$ cat src/rtl/snow64_long_div_param_radix.sv
// Iterative radix-2^RADIX_BITS long divider with signed/unsigned modes, remainder output and
// divide-by-zero flag. One quotient digit per cycle, selected from a registered multiples table.
module snow64_long_div_param_radix #(
  parameter int WIDTH_A    = 16,
  parameter int WIDTH_B    = 8,
  parameter int RADIX_BITS = 4
) (
  input  logic               clk,
  input  logic               rst_n,
  input  logic               in_start,
  input  logic               in_signed,
  input  logic [WIDTH_A-1:0] in_a,
  input  logic [WIDTH_B-1:0] in_b,
  output logic               out_can_accept_cmd,
  output logic               out_data_valid,
  output logic [WIDTH_A-1:0] out_quot,
  output logic [WIDTH_B-1:0] out_rem,
  output logic               out_div_by_zero
);

  localparam int N_ITER = WIDTH_A / RADIX_BITS;
  localparam int IW     = (N_ITER > 1) ? $clog2(N_ITER) : 1;
  localparam int WM     = WIDTH_B + RADIX_BITS;
  localparam int ND     = 1 << RADIX_BITS;

  typedef enum logic {IDLE, WORK} state_t;
  state_t state_reg, state_next;

  logic                  accept;
  logic                  sign_a, sign_b;
  logic [WIDTH_A-1:0]    mag_a;
  logic [WIDTH_B-1:0]    mag_b;

  logic [WM-1:0]         mult_reg [ND];
  logic [WIDTH_A-1:0]    a_sh_reg;
  logic [WIDTH_B-1:0]    rem_reg;
  logic [WIDTH_A-1:0]    quot_acc_reg;
  logic [IW-1:0]         iter_reg;
  logic                  neg_q_reg, neg_r_reg, dz_reg;
  logic [WIDTH_B-1:0]    raw_lo_reg;

  logic [WM-1:0]         cur;
  logic [RADIX_BITS-1:0] digit, cand;
  logic [WIDTH_B-1:0]    rem_step;
  logic [WIDTH_A-1:0]    quot_step;
  logic [WIDTH_A-1:0]    quot_fix;
  logic [WIDTH_B-1:0]    rem_fix;

  assign accept = in_start && out_can_accept_cmd;

  // W-bit two's-complement negation of MIN yields MIN, which is the exact unsigned magnitude.
  assign sign_a = in_signed & in_a[WIDTH_A-1];
  assign sign_b = in_signed & in_b[WIDTH_B-1];
  assign mag_a  = sign_a ? (~in_a + WIDTH_A'(1)) : in_a;
  assign mag_b  = sign_b ? (~in_b + WIDTH_B'(1)) : in_b;

  // State register
  always_ff @(posedge clk or negedge rst_n) begin
    if (!rst_n) state_reg <= IDLE;
    else        state_reg <= state_next;
  end

  // Next-state logic
  always_comb begin
    state_next = state_reg;
    case (state_reg)
      IDLE:    if (in_start)        state_next = WORK;
      WORK:    if (iter_reg == '0)  state_next = IDLE;
      default:                      state_next = IDLE;
    endcase
  end

  // Output decode
  always_comb begin
    out_can_accept_cmd = (state_reg == IDLE);
  end

  genvar gi;
  generate
    for (gi = 0; gi < ND; gi++) begin : g_mult
      always_ff @(posedge clk or negedge rst_n) begin
        if (!rst_n)      mult_reg[gi] <= '0;
        else if (accept) mult_reg[gi] <= WM'(gi) * WM'(mag_b);
      end
    end
  endgenerate

  // Binary search over the monotone multiples table; with a zero divisor every entry is
  // zero and the search settles on the all-ones digit.
  always_comb begin
    cur   = {rem_reg, a_sh_reg[WIDTH_A-1 -: RADIX_BITS]};
    digit = '0;
    cand  = '0;
    for (int i = RADIX_BITS - 1; i >= 0; i--) begin
      cand = digit | (RADIX_BITS'(1) << i);
      if (mult_reg[cand] <= cur) digit = cand;
    end
    rem_step  = WIDTH_B'(cur - mult_reg[digit]);
    quot_step = (quot_acc_reg << RADIX_BITS) | WIDTH_A'(digit);
    quot_fix  = dz_reg ? '1 : (neg_q_reg ? (~quot_step + WIDTH_A'(1)) : quot_step);
    rem_fix   = dz_reg ? raw_lo_reg : (neg_r_reg ? (~rem_step + WIDTH_B'(1)) : rem_step);
  end

  always_ff @(posedge clk or negedge rst_n) begin
    if (!rst_n) begin
      a_sh_reg        <= '0;
      rem_reg         <= '0;
      quot_acc_reg    <= '0;
      iter_reg        <= '0;
      neg_q_reg       <= 1'b0;
      neg_r_reg       <= 1'b0;
      dz_reg          <= 1'b0;
      raw_lo_reg      <= '0;
      out_quot        <= '0;
      out_rem         <= '0;
      out_div_by_zero <= 1'b0;
      out_data_valid  <= 1'b0;
    end else if (accept) begin
      a_sh_reg        <= mag_a;
      rem_reg         <= '0;
      quot_acc_reg    <= '0;
      iter_reg        <= IW'(N_ITER - 1);
      neg_q_reg       <= in_signed & (in_a[WIDTH_A-1] ^ in_b[WIDTH_B-1]);
      neg_r_reg       <= sign_a;
      dz_reg          <= (in_b == '0);
      raw_lo_reg      <= in_a[WIDTH_B-1:0];
      out_data_valid  <= 1'b0;
    end else if (state_reg == WORK) begin
      a_sh_reg        <= a_sh_reg << RADIX_BITS;
      rem_reg         <= rem_step;
      quot_acc_reg    <= quot_step;
      iter_reg        <= iter_reg - IW'(1);
      if (iter_reg == '0) begin
        out_quot        <= quot_fix;
        out_rem         <= rem_fix;
        out_div_by_zero <= dz_reg;
        out_data_valid  <= 1'b1;
      end
    end
  end

endmodule

$ cat config.mk
export PLATFORM = ihp-sg13g2
export DESIGN_NAME = snow64_long_div_param_radix
export DESIGN_NICKNAME = d
export VERILOG_FILES = /design/src/rtl/snow64_long_div_param_radix.sv
export SDC_FILE = /design/constraint.sdc
export NUM_CORES = 1
export LEC_CHECK = 0
export BUFFER_PORTS_ARGS = -buffer_cell sg13g2_buf_2
export CORE_MARGIN = 20
export CORE_UTILIZATION = 45
export DETAILED_ROUTE_END_ITERATION = 8
export PLACE_DENSITY_LB_ADDON = 0.2
export SYNTH_ARGS = -nofsm -noshare
export SYNTH_HDL_FRONTEND = slang
export SYNTH_SLANG_ARGS = --single-unit
$ cat constraint.sdc
create_clock -name clk -period 6.8 [get_ports clk]
set_clock_uncertainty 0.15 [all_clocks]
set_input_delay 0.34 -clock clk [delete_from_list [all_inputs] [get_ports clk]]
set_output_delay 0.34 -clock clk [all_outputs]
set_load 0.01 [all_outputs]
# Yosys cells after proc, flatten, opt, wreduce, memory -nomap -nowiden
# Index checks and enable logic that the tools add are counted.
[classes]
magnitude_cmp = 8
n_reduce_logical = 7
mux = 36
addsub = 6
bitwise_logic = 15
multipliers = 11
[ops]
columns = ["cell", "n"]
rows = [
  ["$bmux W12 S4", 4],
  ["$mux W12", 8],
  ["$mux W16", 5],
  ["$mux W8", 7],
  ["$mul A4 B8 Y12 const A", 4],
  ["$mul A3 B8 Y11 const A", 4],
  ["$le A12 B12 Y1", 3],
  ["$add A16 B1 Y16 const B", 2],
  ["$not A16 Y16", 2],
  ["$mul A2 B8 Y10 const A", 3],
  ["$ge A5 B5 Y1 const B", 4],
  ["$not A4 Y5", 4],
  ["$add A8 B1 Y8 const B", 2],
  ["$not A8 Y8", 2],
  ["$or A16 B4 Y16", 1],
  ["$le A11 B12 Y1", 1],
  ["$logic_not A8 Y1", 1],
  ["$sub A8 B8 Y8", 1],
  ["$mux W1", 6],
  ["$mux W2", 3],
  ["$mux W4", 1],
  ["$reduce_bool A2 Y1", 2],
  ["$and A1 B1 Y1", 3],
  ["$mux W3", 1],
  ["other kinds (8)", 9],
]
[totals]
ff_bits = 206

# Longest topological paths before layout
[logic_depth]
ltp_word = 29
depth_mapped = 44
ltp_nobuf = 27

# Worst setup path before layout
# OpenSTA, ideal clock, no wires.
[synth_timing]
kind = "register to register"
startpoint = "register a_sh_reg[15]"
endpoint = "register out_rem[7]"
path_buffers = 16
arrival_time_ns = 4.976
stages_incl_launch_ff = 44
period_less_slack_ns = 5.245
setup_ns = 0.119
setup_slack_ns = 1.555
path_cell_list = "dfrbpq_1 -> buf_8 -> nand2b_2 -> a221oi_1 -> a221oi_1 -> buf_2 -> o21ai_1 -> buf_4 -> buf_8 -> or2_1 -> buf_4 -> nand2_1 -> buf_8 -> a21oi_1 -> buf_4 -> mux2_1 -> or4_1 -> buf_1 -> [8 not listed] -> nor4_2 -> and4_1 -> a221oi_1 -> buf_4 -> or2_1 -> buf_4 -> a221oi_1 -> o21ai_1 -> buf_4 -> xnor2_1 -> or2_1 -> buf_2 -> or4_1 -> buf_4 -> nor2_1 -> a21oi_1 -> xor2_1 -> a21o_1"
[synth_between]
elab_chain_len = 29
[synth_rtl]
columns = ["item", "line", "rtl"]
rows = [
  ["start, declared", "35", "logic [WIDTH_A-1:0] a_sh_reg;"],
  ["start signal, assigned", "119", "a_sh_reg <= mag_a;"],
  ["start signal, assigned", "129", "a_sh_reg <= a_sh_reg << RADIX_BITS;"],
  ["$le A11 B12 Y1", "96", "if (mult_reg[cand] <= cur) digit = cand;"],
  ["$mux W4", "96", ""],
  ["$not A4 Y5 (not written as such)", "96", ""],
  ["$bmux W12 S4", "96", ""],
  ["$mux W12 (not written as such) (2 in a row)", "96", ""],
  ["$le A12 B12 Y1", "96", ""],
  ["$mux W3", "96", ""],
  ["$not A4 Y5 (not written as such)", "96", ""],
  ["[10 not listed]", "n/a", ""],
  ["$mux W1", "96", ""],
  ["$not A4 Y5 (not written as such)", "98", "rem_step = WIDTH_B'(cur - mult_reg[digit]);"],
  ["$bmux W12 S4", "98", ""],
  ["$mux W8 (not written as such) (2 in a row)", "98", ""],
  ["$sub A8 B8 Y8 (*)", "98", ""],
  ["$not A8 Y8", "101", "rem_fix = dz_reg ? raw_lo_reg : (neg_r_reg ? (~rem_step + WIDTH_B'(1)) : rem_step);"],
  ["$add A8 B1 Y8", "101", ""],
  ["$mux W8 (*) (2 in a row)", "101", ""],
  ["end signal, assigned", "135", "out_rem <= rem_fix;"],
  ["end, declared", "17", "output logic [WIDTH_B-1:0] out_rem,"],
]
# Mark *: on every way between the ends. The rest lies on a longest branch, timed or not. The select of a mux whose other input is x is not followed.
# A chain may end at the register's enable or synchronous reset.

# Final worst setup path
[layout_timing]
startpoint = "register rem_reg[6]"
endpoint = "register out_rem[7]"
[layout_between]
elab_chain_len = 29
[layout_rtl]
columns = ["item", "line", "rtl"]
rows = [
  ["start, declared", "36", "logic [WIDTH_B-1:0] rem_reg;"],
  ["start signal, assigned", "130", "rem_reg <= rem_step;"],
  ["$le A11 B12 Y1", "96", ""],
  ["$mux W4", "96", ""],
  ["$not A4 Y5 (not written as such)", "96", ""],
  ["$bmux W12 S4", "96", ""],
  ["$mux W12 (not written as such) (2 in a row)", "96", ""],
  ["$le A12 B12 Y1", "96", ""],
  ["$mux W3", "96", ""],
  ["$not A4 Y5 (not written as such)", "96", ""],
  ["[10 not listed]", "n/a", ""],
  ["$mux W1", "96", ""],
  ["$not A4 Y5 (not written as such) (*)", "98", ""],
  ["$bmux W12 S4 (*)", "98", ""],
  ["$mux W8 (not written as such) (*) (2 in a row)", "98", ""],
  ["$sub A8 B8 Y8 (*)", "98", ""],
  ["$not A8 Y8", "101", ""],
  ["$add A8 B1 Y8", "101", ""],
  ["$mux W8 (*) (2 in a row)", "101", ""],
]
# Marked as above.

==> impl_table.tex <==
\begin{tabular}{lr}
\hline
Metric & Value \\
\hline
\multicolumn{2}{l}{\textbf{GRT}} \\
Total routing usage reported by global routing & 10.3\% \\
Global-route wire length before repair & 92800 um \\
Number of antenna violations at the first check in global routing & 0 \\
Number of global-route vias before repair & about 14k \\
Total gr overflow & 0 \\
Maximum number of pins on one net before global-route repair & 17 \\
\multicolumn{2}{l}{\textbf{Clock network}} \\
Maximum number of buffers from clock root to sink & 3 \\
TritonCTS clock tree & done \\
Root buffer selected by CTS & buf\_8 \\
Clock transition time at the flip-flop clock pins of the worst setup and hold paths & 30 ps \\
Number of CTS-inserted buffers & 49 \\
Clock Sinks & around 150 \\
Number of H-tree levels & 5 \\
Worst skew pair latency & 380 ps \\
\multicolumn{2}{l}{\textbf{Drt}} \\
1st-iter DRT viols & 942 \\
Final WL & 60000 um \\
Total routed wire length on the Metal2 layer & 27900 um \\
Amount of wire on Metal3 after detailed routing & 28100 um \\
Vias per inst & 6.97 \\
DR pass1 iterations & 5 \\
Post-route DRC violation count & 0 \\
Uppermost layer routed & Metal5 \\
Vias after detailed routing & 13.9k \\
Detailed-route wire length per cell & 30.1 um \\
DR WL Metal4 & roughly 3900 um \\
Count of antenna-violating nets left after detailed routing & 0 \\
\multicolumn{2}{l}{\textbf{Critical path}} \\
Type of origin of the critical path & register \\
Max FO, Critical Path & 8 \\
Master of the slowest instance on the critical path & o21ai\_1 \\
Most Frequent Cell on Critical Path & buf\_1 \\
Setup slack of the most critical reg-to-reg path & $\sim$340 ps \\
Kind of critical path & register to register \\
Required time of the critical path & 6910 ps \\
Largest stage delay on the critical path & 280 ps \\
Critical Path End Type & register \\
Arrival time of the worst setup path & 6570 ps \\
\multicolumn{2}{l}{\textbf{Synthesis}} \\
Most instantiated flip-flop cell in the synthesis netlist & dfrbpq\_1 \\
Distinct cell type count of the synthesized netlist & 39 \\
Cell count after synthesis & 1910 \\
Library cell occupying the most area in the post-synthesis netlist & dfrbpq\_1 \\
Synth Cell Area & 24800 um\^{}2 \\
Share of the synthesized area in the top cell type & 29.1\% \\
Top post-synthesis cells by count & o21ai\_1, nand2\_1, buf\_1 \\
Warnings from Yosys & 1 \\
Synthesized area per cell & 13.0 um\^{}2 \\
Seq cells post-synth & 147 \\
Top cells by area, synth & dfrbpq\_1, o21ai\_1, nand2\_1, xnor2\_1, buf\_1 \\
Net count of the mapped netlist & 1938 \\
Sequential element share of the synthesized area & between 20\% and 30\% \\
Most used standard cell by instance count after synthesis & o21ai\_1 \\
\multicolumn{2}{l}{\textbf{Die}} \\
Die Area & about 75000 um\^{}2 \\
Standard-cell rows & 61 \\
Core Footprint & $\sim$54000 um\^{}2 \\
Tap cell count & 0 \\
Starting density of the core & 45.8\% \\
Count of pins on the block boundary & 55 \\
Die span in y & 275 um \\
Overall die width & 275 um \\
\multicolumn{2}{l}{\textbf{Placement}} \\
Post-placement cell area & 24400 um\^{}2 \\
Post-detail-place hpwl & roughly 47000 um \\
Final Wtd Congestion & roughly 0.54 \\
Number of I/O port buffers & 54 \\
\multicolumn{2}{l}{\textbf{Run}} \\
Max cap viols & 0 \\
\multicolumn{2}{l}{\textbf{STA}} \\
Final setup violation count & 0 \\
Pins over their slew limit & 0 \\
Tmin final & 6460 ps \\
Max-fanout violation count & 1 \\
Final sum of negative setup slack & 0 ps \\
Final clock period utilization by the worst path & roughly 95\% \\
Peak clock frequency supported by timing & between 150 and 200 MHz \\
Fin. Hold Viols & 0 \\
Worst rel slew slack & 79.6\% \\
Worst-margin pin slew & about 500 ps \\
\multicolumn{2}{l}{\textbf{Finish}} \\
Final cell area excluding filler cells & 26200 um\^{}2 \\
Number of nets in the layout & $\sim$2.0k \\
Final design utilization & 48.5\% \\
Largest register FFs & 71 \\
Share of cells above drive strength 1 & around 6.4\% \\
Number of antenna diodes & 0 \\
Area growth from synthesis to layout & 5.79\% \\
\multicolumn{2}{l}{\textbf{Worst hold path}} \\
Class of the worst hold path & primary input to register \\
\multicolumn{2}{l}{\textbf{Status}} \\
Outcome & finished with violations \\
Violations in the final reports & max-fanout violations \\
\hline
\end{tabular}
-- worst max-delay path: cells and delay by family (launching register included) --
kind	cells	cell delay, ps
AO/OA/AOI/OAI	13	2260
XOR/XNOR	1	170
buffers and inverters	10	1720
flip-flops	1	170
multiplexers	1	210
AND/OR/NAND/NOR	11	1660
-- per-stage QoR --
step / instances / hold slack, ps / worst slack [ps]
after floorplan: 1910 / 112 / 1560
after global placement: 1912 / 122 / 481
after detailed placement: 1912 / 127 / 150
after CTS: 1979 / 11.7 / 102
after global routing: 1994 / 0.267 / -69.6
final: 1994 / 45.9 / 338
-- area by class of cell --
| cell class | instances | area, um^2 |
|---|---|---|
| flip-flops and latches | 147 | 7200 |
| repair buffers | 270 | 2130 |
| clock inverters | 13 | 70.8 |
| fillers | 3301 | 27800 |
| multi-input cells | 1439 | 14900 |
| inverters | 76 | 425 |
| clock buffers | 49 | 1500 |
-- path summary, 6_finish.rpt --
path                             start            end  cells after the start
setup reg to reg            rem_reg[6]     out_rem[7]                     36
min in group asynchronous        rst_n   out_quot[14]                      2
max in group asynchronous        rst_n    a_sh_reg[4]                      6
setup / recovery            rem_reg[6]     out_rem[7]                     36
hold / removal                 in_a[6]  raw_lo_reg[6]                      2
hold reg to reg            a_sh_reg[9]   a_sh_reg[13]                      2
-- kinds of logic after synthesis --
| kind of cell | synth area share [%] |
|---|---|
| compound gates | 21.2 |
| simple gates | 23.9 |
| mux | 6.09 |
| buf+inv | 10.9 |
| flops | 29.1 |
| xor+xnor | 8.80 |
-- placed cells by master (no fill, tap or decap), types with 61 or more instances in the layout --
cell      count
o21ai_1     244
a22oi_1      78
inv_1        83
buf_1       205
nand2_1     238
a21oi_1     129
mux2_1       61
dfrbpq_1    147
xnor2_1     113
nor2_1      161
-- layer usage --
metal | vias up | track usage (%)
Metal1 | 6809 | -
Metal2 | 6417 | 23.9
Metal3 | 651 | 17.3
Metal4 | 19 | 0.522
Metal5 | - | 0
-- repair_timing --
item	4_1_cts	5_1_grt
resized for setup	0	1
hold buffers	5	1
hold endpoints to repair	5	4
setup buffers	0	14
endpoints found under the setup margin	0	13
Power is left out: the tool's default activity adds up to more than one toggle a clock period on the data nets, which glitch-free logic cannot reach.
